File: src/rtl/ddr_arb_pkg.sv
// Shared definitions for the DDR read arbiter: FSM encoding and width helpers.
package ddr_arb_pkg;

    typedef enum logic [1:0] {
        ST_IDLE = 2'd0,
        ST_REQ  = 2'd1,
        ST_DATA = 2'd2,
        ST_GAP  = 2'd3
    } arb_state_t;

    function automatic int ch_idx_w(input int ch_num);
        return (ch_num > 1) ? $clog2(ch_num) : 1;
    endfunction

    function automatic int tmo_cnt_w(input int timeout);
        return (timeout > 1) ? $clog2(timeout) : 1;
    endfunction

endpackage

File: src/rtl/ddr_rd_arbiter_rr_pick.sv
// Round-robin picker: lowest requester strictly after ptr, with wrap.
// Latency: purely combinational.
// Backpressure: none; the caller decides when the winner is consumed.
module rr_pick #(
    parameter int N = 4,
    parameter int W = 2
) (
    input  logic [N-1:0] req,
    input  logic [W-1:0] ptr,
    output logic         vld,
    output logic [W-1:0] winner
);

    localparam logic [W:0] N_W = (W+1)'(N);

    logic [2*N-1:0] dbl;
    logic [N-1:0]   rot;
    logic [W:0]     base;
    logic [W-1:0]   off;
    logic [W:0]     sum;

    always_comb begin
        dbl  = {req, req};
        base = {1'b0, ptr} + {{W{1'b0}}, 1'b1};
        // base never exceeds N, so the window always stays inside the doubled vector
        rot  = dbl[base +: N];
        off  = '0;
        for (int i = N - 1; i >= 0; i--) begin
            if (rot[i]) begin
                off = W'(i);
            end
        end
        sum = base + {1'b0, off};
        if (sum >= N_W) begin
            sum = sum - N_W;
        end
        winner = sum[W-1:0];
        vld    = |req;
    end

endmodule

File: src/rtl/ddr_rd_arbiter.sv
// Grants one DDR read port to CH_NUM readers, whole bursts, round-robin.
// Latency: ch_rreq at t gives ddr_rreq at t+1; data/done steering is combinational.
// Backpressure: ddr_rreq held until ddr_rrdy; grant held until ddr_rdone or timeout.
module ddr_rd_arbiter
    import ddr_arb_pkg::*;
#(
    parameter int CH_NUM     = 4,
    parameter int ADDR_WIDTH = 27,
    parameter int LEN_WIDTH  = 16,
    parameter int DQ_WIDTH   = 32,
    parameter int TIMEOUT    = 4096
) (
    input  logic                             ddr_clk,
    input  logic                             ddr_rst,
    input  logic [CH_NUM-1:0]                ch_rreq,
    input  logic [CH_NUM*ADDR_WIDTH-1:0]     ch_raddr,
    input  logic [CH_NUM*LEN_WIDTH-1:0]      ch_rd_len,
    output logic [CH_NUM-1:0]                ch_rdone,
    output logic [CH_NUM-1:0]                ch_rdata_en,
    output logic [8*DQ_WIDTH-1:0]            ch_rdata,
    output logic                             ddr_rreq,
    output logic [ADDR_WIDTH-1:0]            ddr_raddr,
    output logic [LEN_WIDTH-1:0]             ddr_rd_len,
    input  logic                             ddr_rrdy,
    input  logic                             ddr_rdone,
    input  logic [8*DQ_WIDTH-1:0]            ddr_rdata,
    input  logic                             ddr_rdata_en,
    output logic [ch_idx_w(CH_NUM)-1:0]      grant_id,
    output logic                             busy,
    output logic                             timeout_err,
    output logic                             stray_err
);

    localparam int CH_IDX_W = ch_idx_w(CH_NUM);
    localparam int CNT_W    = tmo_cnt_w(TIMEOUT);
    localparam logic [CNT_W-1:0] TMO_LAST = CNT_W'(TIMEOUT - 1);

    arb_state_t             state;
    logic [CH_IDX_W-1:0]    ptr;
    logic [CNT_W-1:0]       tmo_cnt;

    logic                   pick_vld;
    logic [CH_IDX_W-1:0]    pick_id;
    logic [ADDR_WIDTH-1:0]  win_addr;
    logic [LEN_WIDTH-1:0]   win_len;
    logic                   in_data;
    logic                   tmo_hit;

    rr_pick #(
        .N (CH_NUM),
        .W (CH_IDX_W)
    ) u_rr_pick (
        .req    (ch_rreq),
        .ptr    (ptr),
        .vld    (pick_vld),
        .winner (pick_id)
    );

    assign win_addr = ch_raddr[pick_id*ADDR_WIDTH +: ADDR_WIDTH];
    assign win_len  = ch_rd_len[pick_id*LEN_WIDTH +: LEN_WIDTH];
    assign in_data  = (state == ST_DATA);
    assign tmo_hit  = ((state == ST_REQ) || (state == ST_DATA)) && (tmo_cnt == TMO_LAST);
    assign busy     = (state != ST_IDLE);
    assign ch_rdata = ddr_rdata;

    // Done pulses come from three sources: normal completion, forced release,
    // and zero-length requests retired straight out of IDLE.
    always_comb begin
        ch_rdata_en = '0;
        ch_rdone    = '0;
        if (in_data && ddr_rdata_en) begin
            ch_rdata_en[grant_id] = 1'b1;
        end
        if ((in_data && ddr_rdone) || tmo_hit) begin
            ch_rdone[grant_id] = 1'b1;
        end
        if ((state == ST_IDLE) && pick_vld && (win_len == '0)) begin
            ch_rdone[pick_id] = 1'b1;
        end
    end

    always_ff @(posedge ddr_clk or posedge ddr_rst) begin
        if (ddr_rst) begin
            state       <= ST_IDLE;
            ptr         <= CH_IDX_W'(CH_NUM - 1);
            grant_id    <= '0;
            ddr_rreq    <= 1'b0;
            ddr_raddr   <= '0;
            ddr_rd_len  <= '0;
            tmo_cnt     <= '0;
            timeout_err <= 1'b0;
            stray_err   <= 1'b0;
        end else begin
            if (!in_data && (ddr_rdata_en || ddr_rdone)) begin
                stray_err <= 1'b1;
            end
            case (state)
                ST_IDLE: begin
                    if (pick_vld) begin
                        grant_id   <= pick_id;
                        ptr        <= pick_id;
                        ddr_raddr  <= win_addr;
                        ddr_rd_len <= win_len;
                        if (win_len == '0) begin
                            state <= ST_GAP;
                        end else begin
                            state    <= ST_REQ;
                            ddr_rreq <= 1'b1;
                            tmo_cnt  <= '0;
                        end
                    end
                end
                ST_REQ: begin
                    if (tmo_hit) begin
                        timeout_err <= 1'b1;
                        ddr_rreq    <= 1'b0;
                        state       <= ST_GAP;
                    end else begin
                        tmo_cnt <= tmo_cnt + 1'b1;
                        if (ddr_rrdy) begin
                            ddr_rreq <= 1'b0;
                            state    <= ST_DATA;
                        end
                    end
                end
                ST_DATA: begin
                    if (ddr_rdone) begin
                        state <= ST_GAP;
                    end else if (tmo_hit) begin
                        timeout_err <= 1'b1;
                        state       <= ST_GAP;
                    end else begin
                        tmo_cnt <= tmo_cnt + 1'b1;
                    end
                end
                default: begin
                    state <= ST_IDLE;
                end
            endcase
        end
    end

endmodule

File: config.mk
export PLATFORM = asap7
export DESIGN_NAME = ddr_rd_arbiter
export DESIGN_NICKNAME = d
export VERILOG_FILES = /design/src/rtl/ddr_arb_pkg.sv /design/src/rtl/ddr_rd_arbiter_rr_pick.sv /design/src/rtl/ddr_rd_arbiter.sv
export SDC_FILE = /design/constraint.sdc
export NUM_CORES = 1
export LEC_CHECK = 0
export ABC_CLOCK_PERIOD_IN_PS = 980
export BUFFER_PORTS_ARGS = -buffer_cell BUFx3_ASAP7_75t_R
export CAP_MARGIN = 20
export CORE_AREA = 1 1 24.6 24.8
export CORNER = TC
export CTS_CLUSTER_SIZE = 16
export DETAILED_ROUTE_END_ITERATION = 6
export DIE_AREA = 0 0 25.6 25.8
export GPL_TIMING_DRIVEN = 1
export HOLD_SLACK_MARGIN = 6.0
export SLEW_MARGIN = 20
export SYNTH_ARGS = -nofsm -noshare
export SYNTH_HDL_FRONTEND = slang
export SYNTH_SLANG_ARGS = --single-unit
File: constraint.sdc
# times in ps, capacitances in fF
create_clock -name ddr_clk -period 980 [get_ports ddr_clk]
set_input_delay 147 -clock ddr_clk [delete_from_list [all_inputs] [get_ports ddr_clk]]
set_output_delay 147 -clock ddr_clk [all_outputs]
set_load 1 [all_outputs]
# Word-level counts from Yosys, hierarchy flattened
# Index checks and enable logic that the tools add are counted.
word_totals:
  ff_bits: 64
  in_bits: 437
  output_inout_bits: 313
  word_cells: 87
classes:
  n_addsub: 4
  n_mul: 1
  n_lt_le_gt_ge: 5
  n_eq_ne: 8
  shift: 3
  n_mux: 32
  bitwise: 1
  reduce_logical: 24
op_table:
  columns: ["cell", "n"]
  rows:
  - ["indexed part select 108 x 8 -> 27 bit", 1]
  - ["indexed part select 64 x 7 -> 16 bit", 1]
  - ["two-way mux 12 bit", 4]
  - ["case mux 12 bit (3 select lines)", 1]
  - ["two-way mux 2 bit", 11]
  - ["logical NOT 16 bit", 1]
  - ["adder 12 x 1 -> 12 bit, second input constant", 1]
  - ["equality test 12 bit, second input constant", 1]
  - ["two-way mux 4 bit", 3]
  - ["logical AND 1 bit", 8]
  - ["two-way mux 1 bit", 8]
  - ["AND reduction 4 bit", 2]
  - ["indexed part select 8 x 4 -> 4 bit", 1]
  - ["multiplier 2 x 5 -> 7 bit, second input constant", 1]
  - ["less-than comparator 2 x 3 -> 1 bit, second input constant", 2]
  - ["!= test 2 bit, second input constant", 3]
  - ["case mux 2 bit (3 select lines)", 1]
  - ["nonzero test 2 bit", 3]
  - ["demux 1 bit (select 2 bit)", 2]
  - [">= comparator 2 x 1 -> 1 bit, second input constant", 2]
  - ["bitwise OR 4 bit", 1]
  - ["case mux 1 bit (2 select lines)", 2]
  - ["AND reduction 2 bit", 2]
  - ["OR reduction 4 bit", 1]
  - ["13 further kinds", 15]

# Logic depth before layout (Yosys ltp)
# Gate-level depths: netlist of the first run.
depth:
  depth_word: 15
  mapped_depth: 13
  ltp_nobuf: 9

# By module
# From an unflattened synthesis of the first run, not the netlist that was laid out.
unflattened:
  cells_unflattened: 871
  area_unflattened_um2: 93.443
by_module_without_submodules:
  columns: ["mod", "n_inst", "cells_per_inst", "area_each_um2", "seq_area_each_um2"]
  rows:
  - ["ddr_rd_arbiter", 1, 852, 91.752, 24.261]
  - ["rr_pick", 1, 19, 1.691, 0.000]

# Worst setup path before layout of the first run
# OpenSTA, ideal clock, no wires.
synth_timing:
  path_type: "input port to output port"
  from: "in ch_rreq[3]"
  to: "out ch_rdone[0]"
  arrival_ps: 461.0
  required_ps: 833.0
  path_slack_ps: 372.0
  cell_stages: 12
  path_buffers: 3
  path_cell_list: "BUFx6f > INVx3 > OA211x2 > BUFx3 > NOR3x2 > BUFx2 > AO221x1 > AND2x2 > OR4x1 > OR5x1 > NOR2x1 > AO21x1"
synth_between:
  elab_chain_cells: 14
  elab_cells_between_ends: 21
  cone_classes: "add/sub: 2; order compare: 3; shift: 2; mux: 8; bitwise: 1; reduce/logical: 5"
synth_rtl:
  columns: ["element", "line", "rtl"]
  rows:
  - ["start: declaration", "ddr_rd_arbiter.sv:15", "input logic [CH_NUM-1:0] ch_rreq,"]
  - ["parallel branches: the longest is 13 deep, another holds adder 3 x 2 -> 3 bit", null, null]
  - ["two-way mux 4 bit (*)", "ddr_rd_arbiter.sv:77", "if ((state == ST_IDLE) && pick_vld && (win_len == '0)) begin"]
  - ["end: declaration", "ddr_rd_arbiter.sv:18", "output logic [CH_NUM-1:0] ch_rdone,"]
# Every way passes the cells marked *.

# Worst setup path in the final report of the first run
# Ends and elaborated chain as after synthesis.

==> results.yml, run 1 <==
timing:
  slew_headroom_pct: 27.66
  finalWorstSetupSlack_ps: 223.4
  skew_ps: 4.139
  whs_ps: 55.55
  period_share_pct: 77.21
  rsz0062_at_grt: "false"
  worstMarginPinSlew_ps: 231.5
  hold_viol: 0
  setup_viol: 0
  fmax_mhz: 1322
  post-route-min-period_ps: 756.6
  fin_tns_setup_ps: 0
  report.final.slew_viol_count: 0
clocking:
  cts_tree: "built"
  cts_root_buffer: "BUFx8"
  cts_hold_buf: 0
  cts_max_path_buffers: 2
  clkTransAtPathRegs_ps: 18
  cts_resized: 0
  ctsHtreeMaxLevel: 3
  numCtsBuffers: 9
  clkLatencyLatePin_ps: 56
  postCtsSetupRepairBufs: 0
  cts_num_sinks: 64
hold_path:
  min_path_type: "flip-flop to flip-flop"
detailed_routing:
  vias: 7928
  drt-initial-drc-count: 206
  vias_per_cell: 7.280
  routed_wirelength_um: 3419
  drcViolationCount: 0
  firstDrtPassIters: 4
  antenna_left: 0
  routedWlPerCell_um: 3.140
power_and_ir_drop:
  leakage_nw: 80.47
  power_density_mw_per_mm2: 6431
  ir_worst_vdd_uv: 1769
global_route:
  grt_use_total_pct: 5.989
  grt_pass1_wl_um: 4668
  overflow: 0
  grt_start_max_net_pins: 60
  grt_pass1_vias: 7273
finish:
  final_cell_mix: "BUFx3 (241), AND2x2 (114), AO21x1 (79)"
  fin_util_pct: 19.07
  final_common_cell: "BUFx3"
  fill_cells: 2357
  antenna_cells: 0
  nets: 1347
  syn2layout_area_growth_pct: 8.051
  seq_area_sq_um: 24.26
  multi_input_area_sq_um: 45.94
  layout-drive-gt1-share_pct: 49.62
place:
  port-buffer-count: 237
  place_congestion: 0.5612
  dpl.hpwl_um: 2750
  pre_cts_slack_ps: 222.9
run_status:
  outcome: "completed"
synth:
  netlist_area_sq_um: 97.60
  seq_area_frac_synth_pct: 24.86
  ys_types: 42
  avgSynthCellArea_sq_um: 0.1076
  synth_seq_cells: 64
  synth_cells: 907
  yosys_warnings: 1
worst_setup_path:
  endpoint_kind: "output pin"
  crit_fanout: 40
  cp.arrival_ps: 610
  cp.required_ps: 833
  start_kind: "input pin"
  critPathKind: "input pin to output pin"
floorplan:
  initial_core_util_pct: 17.65
  dieArea_sq_um: 660.5
  die_x_um: 25.60
  io_pins: 750
  core_area_sq_um: 553.0
  num_rows: 87
  dieHeight_um: 25.80
flow_run:
  max-cap-violations: 0
-- critical path, cell delays in order --
cell,delay (ps)
BUFx3,25
NOR2x1,21
OA22x2,29
OA222x2,77
BUFx3,65
AO221x1,48
AND2x2,24
OR4x1,32
OR5x1,48
NOR2x1,32
AO21x1,27
BUFx3,18
-- flip-flops by register name (all words and copies together), names as in the netlist --
name / count
ddr_raddr: 27
ddr_rd_len: 16
ddr_rreq: 1
grant_id: 2
ptr: 2
state: 2
stray_err: 1
timeout_err: 1
tmo_cnt: 12
-- per-stage QoR --
stage | cell area [sq um] | total power, mW | std cells
2_1_floorplan | 100.4 | 0.5367 | 970
3_3_place_gp | 103.0 | 0.6015 | 1073
3_5_place_dp | 103.0 | 0.6048 | 1073
4_1_cts | 105.5 | 0.6850 | 1089
5_1_grt | 105.5 | 0.7113 | 1089
6_report | 105.5 | 0.6781 | 1089
-- layout make-up --
cell class / count / area share, %
Sequential cell: 64 / 23.01
Tap cell: 174 / 4.811
Inverter: 81 / 3.470
Clock inverter: 3 / 0.2489
Timing Repair Buffer: 242 / 20.13
Tie cell: 64 / 2.655
Multi-Input combinational cell: 448 / 43.56
Clock buffer: 13 / 2.115
-- layer usage --
metal | global-route usage, % | wire length (um) | up-vias
M1 | - | - | 2722
M2 | 11.69 | 1142 | 3922
M3 | 9.136 | 1217 | 606
M4 | 3.981 | 519 | 492
M5 | 3.940 | 398 | 174
M6 | 2.338 | 128 | 12
M7 | 0.1515 | 11 | -
-- where the power goes --
| group | leakage [nW] | switching [mW] | internal (mW) | total, mW |
|---|---|---|---|---|
| combinational | 66.3 | 0.228 | 0.233 | 0.461 |
| sequential | 10.8 | 0.0201 | 0.119 | 0.139 |
| clock | 3.38 | 0.0325 | 0.0455 | 0.0780 |
| total | 80.5 | 0.281 | 0.397 | 0.678 |
-- cells by family (layout without fill, tap and decap cells) --
family          count (synthesis)  in the layout  synth area share, %
simple gates                  247            247                23.14
other cells                     1             64              0.04482
compound gates                198            198                23.41
flops                          64             64                24.86
buf+inv                       394            339                28.04
xor+xnor                        3              3               0.5079
-- path summary, 6_finish.rpt --
kind	start	to	slack, ps	depth (start not counted)
max in group asynchronous	ddr_rst	ptr[0]	712	3
min in group asynchronous	ddr_rst	ddr_rd_len[14]	110	2
worst max register to register	ptr[1]	tmo_cnt[9]	414	9
worst min register to register	timeout_err	timeout_err	56	1
worst min-delay path	timeout_err	timeout_err	56	1
worst max-delay path	ch_rreq[3]	ch_rdone[0]	223	12
-- cell usage after synthesis, drive strengths merged --
master       n  area [sq um]
OR2          6        0.5249
XNOR2        2        0.3353
AO21        81         7.100
AO211        5         1.166
OR4         16         1.633
OAI22        3        0.4374
OA222        2        0.3499
BUF        313         23.72
NOR3         3        0.7436
AND4         6        0.6124
AO221       24         3.499
AO22         5        0.7144
OA211       33         3.849
NOR2        10        0.9331
AOI221       1        0.2041
OR3         34         2.974
INV         81         3.645
OR5          4        0.4666
AOI211       8         1.400
NAND2        7        0.6124
AOI21        4        0.4666
XOR2         1        0.1604
AOI22        2        0.2916
OA22         2        0.2916
AO222        1        0.1750
TIEHI        1       0.04374
OA21        17         1.735
AND3        47         4.112
DFFASRHQN   64         24.26
AND2       114         9.973
OAI21       10         1.166
Note: power is estimated with default switching activity, not from simulation.
==> inputs of run 2 (changes only) <==
--- a/config.mk
+++ b/config.mk
@@ -5,14 +5,14 @@
 export SDC_FILE = /design/constraint.sdc
 export NUM_CORES = 1
 export LEC_CHECK = 0
-export ABC_CLOCK_PERIOD_IN_PS = 980
+export ABC_CLOCK_PERIOD_IN_PS = 730
 export BUFFER_PORTS_ARGS = -buffer_cell BUFx3_ASAP7_75t_R
 export CAP_MARGIN = 20
-export CORE_AREA = 1 1 24.6 24.8
+export CORE_AREA = 1 1 24.4 24.6
 export CORNER = TC
 export CTS_CLUSTER_SIZE = 16
 export DETAILED_ROUTE_END_ITERATION = 6
-export DIE_AREA = 0 0 25.6 25.8
+export DIE_AREA = 0 0 25.4 25.6
 export GPL_TIMING_DRIVEN = 1
 export HOLD_SLACK_MARGIN = 6.0
 export SLEW_MARGIN = 20
==> constraint.sdc (replaced) <==
# times in ps, capacitances in fF
create_clock -name ddr_clk -period 730 [get_ports ddr_clk]
set_input_delay 109.5 -clock ddr_clk [delete_from_list [all_inputs] [get_ports ddr_clk]]
set_output_delay 109.5 -clock ddr_clk [all_outputs]
set_load 1 [all_outputs]
==> run 2 against run 1 <==
Against the previous run: flip-flop and latch count is the same; wire length fell by 0.82%; final area barely moved; clock-buffer cell count unchanged; non-clock buffer count up 1; sequential power up 35%; die area down 1.6%; critical path depth decreased by 2; sequential share of layout area about the same; global-route usage rose by 0.078 points; critical endpoint is now ch_rdone[1]; largest cell class unchanged; highest routed layer unchanged.
==> results.yml, run 2 (same netlist as run 1, synthesis figures left out) <==
worst_setup_path:
  critPathKind: "flip-flop to output pin"
  start_kind: "flip-flop"
  crit_fanout: 59
  endpoint_kind: "output pin"
  cp.required_ps: 621
  cp.arrival_ps: 551
detailed_routing:
  vias_per_cell: 7.267
  drcViolationCount: 0
  vias: 7921
  routedWlPerCell_um: 3.111
  routed_wirelength_um: 3391
  firstDrtPassIters: 4
  antenna_left: 0
  drt-initial-drc-count: 231
global_route:
  grt_pass1_wl_um: 4606
  grt_use_total_pct: 6.068
  grt_pass1_vias: 7283
  grt_start_max_net_pins: 60
  overflow: 0
timing:
  period_share_pct: 90.45
  setup_viol: 0
  post-route-min-period_ps: 660.3
  worstMarginPinSlew_ps: 205.9
  slew_headroom_pct: 35.67
  finalWorstSetupSlack_ps: 69.73
  fmax_mhz: 1515
  hold_viol: 0
  skew_ps: 4.025
  whs_ps: 54.59
  rsz0062_at_grt: "false"
  report.final.slew_viol_count: 0
  fin_tns_setup_ps: 0
clocking:
  cts_max_path_buffers: 2
  cts_num_sinks: 64
  clkTransAtPathRegs_ps: 15
  cts_tree: "built"
  ctsHtreeMaxLevel: 3
  cts_hold_buf: 0
  postCtsSetupRepairBufs: 0
  clkLatencyLatePin_ps: 58
  cts_resized: 0
  cts_root_buffer: "BUFx8"
  numCtsBuffers: 9
finish:
  layout-drive-gt1-share_pct: 49.67
  fill_cells: 2339
  final_cell_mix: "BUFx3 (243), AND2x2 (114), AO21x1 (79)"
  largest_reg_flops: 27
  final_area_sq_um: 105.5
  top_register: "ddr_raddr"
  antenna_cells: 0
  nets: 1348
  final_common_cell: "BUFx3"
  fin_util_pct: 19.25
  instances_no_fill: 1090
  syn2layout_area_growth_pct: 8.096
  reg.largest.list: "ddr_raddr (27), ddr_rd_len (16), tmo_cnt (12)"
floorplan:
  dieHeight_um: 25.60
  io_pins: 750
  num_rows: 87
  initial_core_util_pct: 17.81
  dieArea_sq_um: 650.2
  core_area_sq_um: 548.0
  die_x_um: 25.40
place:
  port-buffer-count: 237
  place_inst: 1074
  place_congestion: 0.5620
  pre_cts_slack_ps: 104.2
  placed_area_sq_um: 103.0
  dpl.hpwl_um: 2687
run_status:
  outcome: "completed"
flow_run:
  max-cap-violations: 0
power_and_ir_drop:
  power_density_mw_per_mm2: 8635
  p_total_mw: 0.9110
  ir_worst_vdd_uv: 1991
  leakage_nw: 80.51
hold_path:
  min_path_type: "flip-flop to flip-flop"
run 2: worst max-delay path, cell delays in order (launching register included):
cell	delay, ps
DFFASRHQNx1	101
INVx4	22
AO22x1	31
AO222x2	65
BUFx3	68
OA211x2	72
NOR2x1	18
OR5x1	25
NOR2x1	28
AO21x1	32
BUFx3	19
run 2: area by class of cell:
| type | count | area [sq um] | share of cell area, % |
|---|---|---|---|
| well taps | 174 | 5.074 | 4.809 |
| multi-input cells | 448 | 45.94 | 43.55 |
| inverters | 81 | 3.660 | 3.469 |
| flip-flops and latches | 64 | 24.26 | 23.00 |
| clock buffers | 13 | 2.260 | 2.142 |
| clock inverters | 3 | 0.2479 | 0.2349 |
| repair buffers | 243 | 21.26 | 20.15 |
| tie cells | 64 | 2.799 | 2.653 |
run 2: power by group:
part           internal [mW]  switching, mW
clock network         0.0621         0.0435
logic                  0.312          0.307
registers              0.160         0.0267
run 2: path summary, 6_finish.rpt:
kind                       startpoint             end  slack, ps  depth (start not counted)
setup / recovery               ptr[1]     ch_rdone[1]         70                         10
hold / removal              stray_err       stray_err         55                          1
setup reg to reg               ptr[1]      tmo_cnt[7]        178                         10
hold reg to reg             stray_err       stray_err         55                          1
max in group asynchronous     ddr_rst   ddr_rd_len[9]        501                          3
min in group asynchronous     ddr_rst  ddr_rd_len[12]         83                          2
run 2: per-layer routing:
layer	global-route usage [%]	routed length [um]
M2	11.51	1091
M5	3.665	394
M7	0.05207	4
M6	2.938	157
M3	9.712	1265
M4	3.760	477
==> inputs of run 3 (changes only) <==
==> constraint.sdc (replaced) <==
# times in ps, capacitances in fF
create_clock -name ddr_clk -period 730 [get_ports ddr_clk]
set_input_delay 73 -clock ddr_clk [delete_from_list [all_inputs] [get_ports ddr_clk]]
set_output_delay 73 -clock ddr_clk [all_outputs]
set_load 1 [all_outputs]
==> run 3 against run 2 <==
Against the previous run: setup slack better by 4.3 ps; clock skew is 0.80 ps lower; global-route usage hardly changed; wire length hardly changed; clock-buffer cell count is 2 higher; utilization hardly changed; clock power hardly changed; sequential power hardly changed; critical endpoint is now ch_rdone[0].
==> results.yml, run 3 (same netlist as run 1, synthesis figures left out) <==
worst_setup_path:
  ff2ff_path_depth: 10
  cp.arrival_ps: 583
  cp.required_ps: 657
  crit_end: "ch_rdone[0]"
  endpoint_kind: "output pin"
  crit_fanout: 39
  rr_endpoint: "tmo_cnt[8]"
  rrSetupSlack_ps: 167
  worstSetupStartpoint: "ptr[0]"
  critPathKind: "flip-flop to output pin"
  start_kind: "flip-flop"
  reg2reg_from: "ptr[0]"
detailed_routing:
  firstDrtPassIters: 4
  vias_per_cell: 7.210
  antenna_left: 0
  drcViolationCount: 0
  drt-initial-drc-count: 127
  top_layer: "M7"
  m3_length_um: 1245
  wirelength_m2_um: 1115
  vias: 7852
  routedWlPerCell_um: 3.111
  routed_wirelength_um: 3388
  wl_m4_um: 466
global_route:
  overflow: 0
  grt_pass1_wl_um: 4641
  grt_start_max_net_pins: 60
  grt_pass1_vias: 7334
  grt_use_total_pct: 6.036
finish:
  fill_cells: 2276
  layout-drive-gt1-share_pct: 49.62
  final_cell_mix: "BUFx3 (242), AND2x2 (114), AO21x1 (79)"
  syn2layout_area_growth_pct: 8.051
  largest_reg_flops: 27
  top_register: "ddr_raddr"
  reg.largest.list: "ddr_raddr (27), ddr_rd_len (16), tmo_cnt (12)"
  final_area_sq_um: 105.5
  nets: 1347
  antenna_cells: 0
  final_common_cell: "BUFx3"
clocking:
  cts_tree: "built"
  postCtsSetupRepairBufs: 0
  clkLatencyLatePin_ps: 55
  numCtsBuffers: 9
  cts_num_sinks: 64
  cts_hold_buf: 0
  cts_root_buffer: "BUFx8"
  ctsHtreeMaxLevel: 3
  cts_resized: 0
  clkTransAtPathRegs_ps: 15
  cts_max_path_buffers: 2
place:
  placed_area_sq_um: 102.9
  place_congestion: 0.5577
  dpl.hpwl_um: 2689
  port-buffer-count: 237
floorplan:
  num_rows: 87
  dieArea_sq_um: 650.2
  io_pins: 750
  die_x_um: 25.40
  dieHeight_um: 25.60
  initial_core_util_pct: 17.81
  core_area_sq_um: 548.0
timing:
  hold_viol: 0
  fin_tns_setup_ps: 0
  period_share_pct: 89.85
  worstMarginPinSlew_ps: 216.9
  rsz0062_at_grt: "false"
  slew_headroom_pct: 32.22
  skew_ps: 3.228
  setup_viol: 0
  fmax_mhz: 1525
  report.final.slew_viol_count: 0
  post-route-min-period_ps: 655.9
run_status:
  outcome: "completed"
flow_run:
  max-cap-violations: 0
power_and_ir_drop:
  leakage_nw: 80.44
  power_density_mw_per_mm2: 8623
  ir_worst_vdd_uv: 2005
hold_path:
  min_path_type: "input pin to asynchronous set/reset pin"
run 3: worst min-delay path by stage:
| stage | endpoint | slack, ps | cells after the start |
|---|---|---|---|
| 2_1_floorplan | stray_err | 54 | 1 |
| 3_3_place_gp | stray_err | 55 | 1 |
| 3_5_place_dp | stray_err | 56 | 1 |
| 4_1_cts | ddr_rd_len[14] | 35 | 2 |
| 5_1_grt | ddr_rd_len[14] | 35 | 2 |
| 6_report | ddr_rd_len[10] | 37 | 2 |
run 3: power by group:
group	total (mW)	switching (mW)	internal [mW]
logic	0.617	0.305	0.312
clock network	0.106	0.0405	0.0654
registers	0.186	0.0264	0.160
run 3: worst max-delay path, cell delays in order (launching register included):
cell         delay [ps]
DFFASRHQNx1          91
NAND2x1              42
OA21x2               28
OA222x2              85
BUFx3                69
OA211x2              43
NOR2x1               19
OR5x1                47
NOR2x1               35
AO21x1               27
BUFx3                18
run 3: layout make-up:
cell class                 count  area [sq um]  share of cell area (%)
timing repair buffer         242         21.17                   20.07
tie                           64         2.799                   2.655
sequential                    64         24.26                   23.01
clock buffer                  15         2.479                   2.350
clock inverter                 1       0.07290                 0.06913
tap                          174         5.074                   4.811
inverter                      81         3.660                   3.470
multi-input combinational    448         45.94                   43.56
run 3: routing by layer:
metal,GRT usage [%],vias to the layer above
M1,-,2725
M7,0.05207,-
M2,11.50,3889
M5,3.778,190
M6,2.948,12
M3,9.583,562
M4,3.652,474
run 3: stage by stage:
step           setup slack [ps]  hold WS [ps]  total power, mW  utilization (%)  std cells
2_1_floorplan             270.0         53.68           0.7205                -        970
3_3_place_gp              151.2         55.20           0.8067            18.78       1073
3_5_place_dp              139.7         55.95           0.8117            18.78       1073
4_1_cts                   73.67         35.23           0.9207            19.24       1089
5_1_grt                   50.53         35.00           0.9563            19.24       1089
6_report                  74.06         36.52           0.9094            19.24       1089
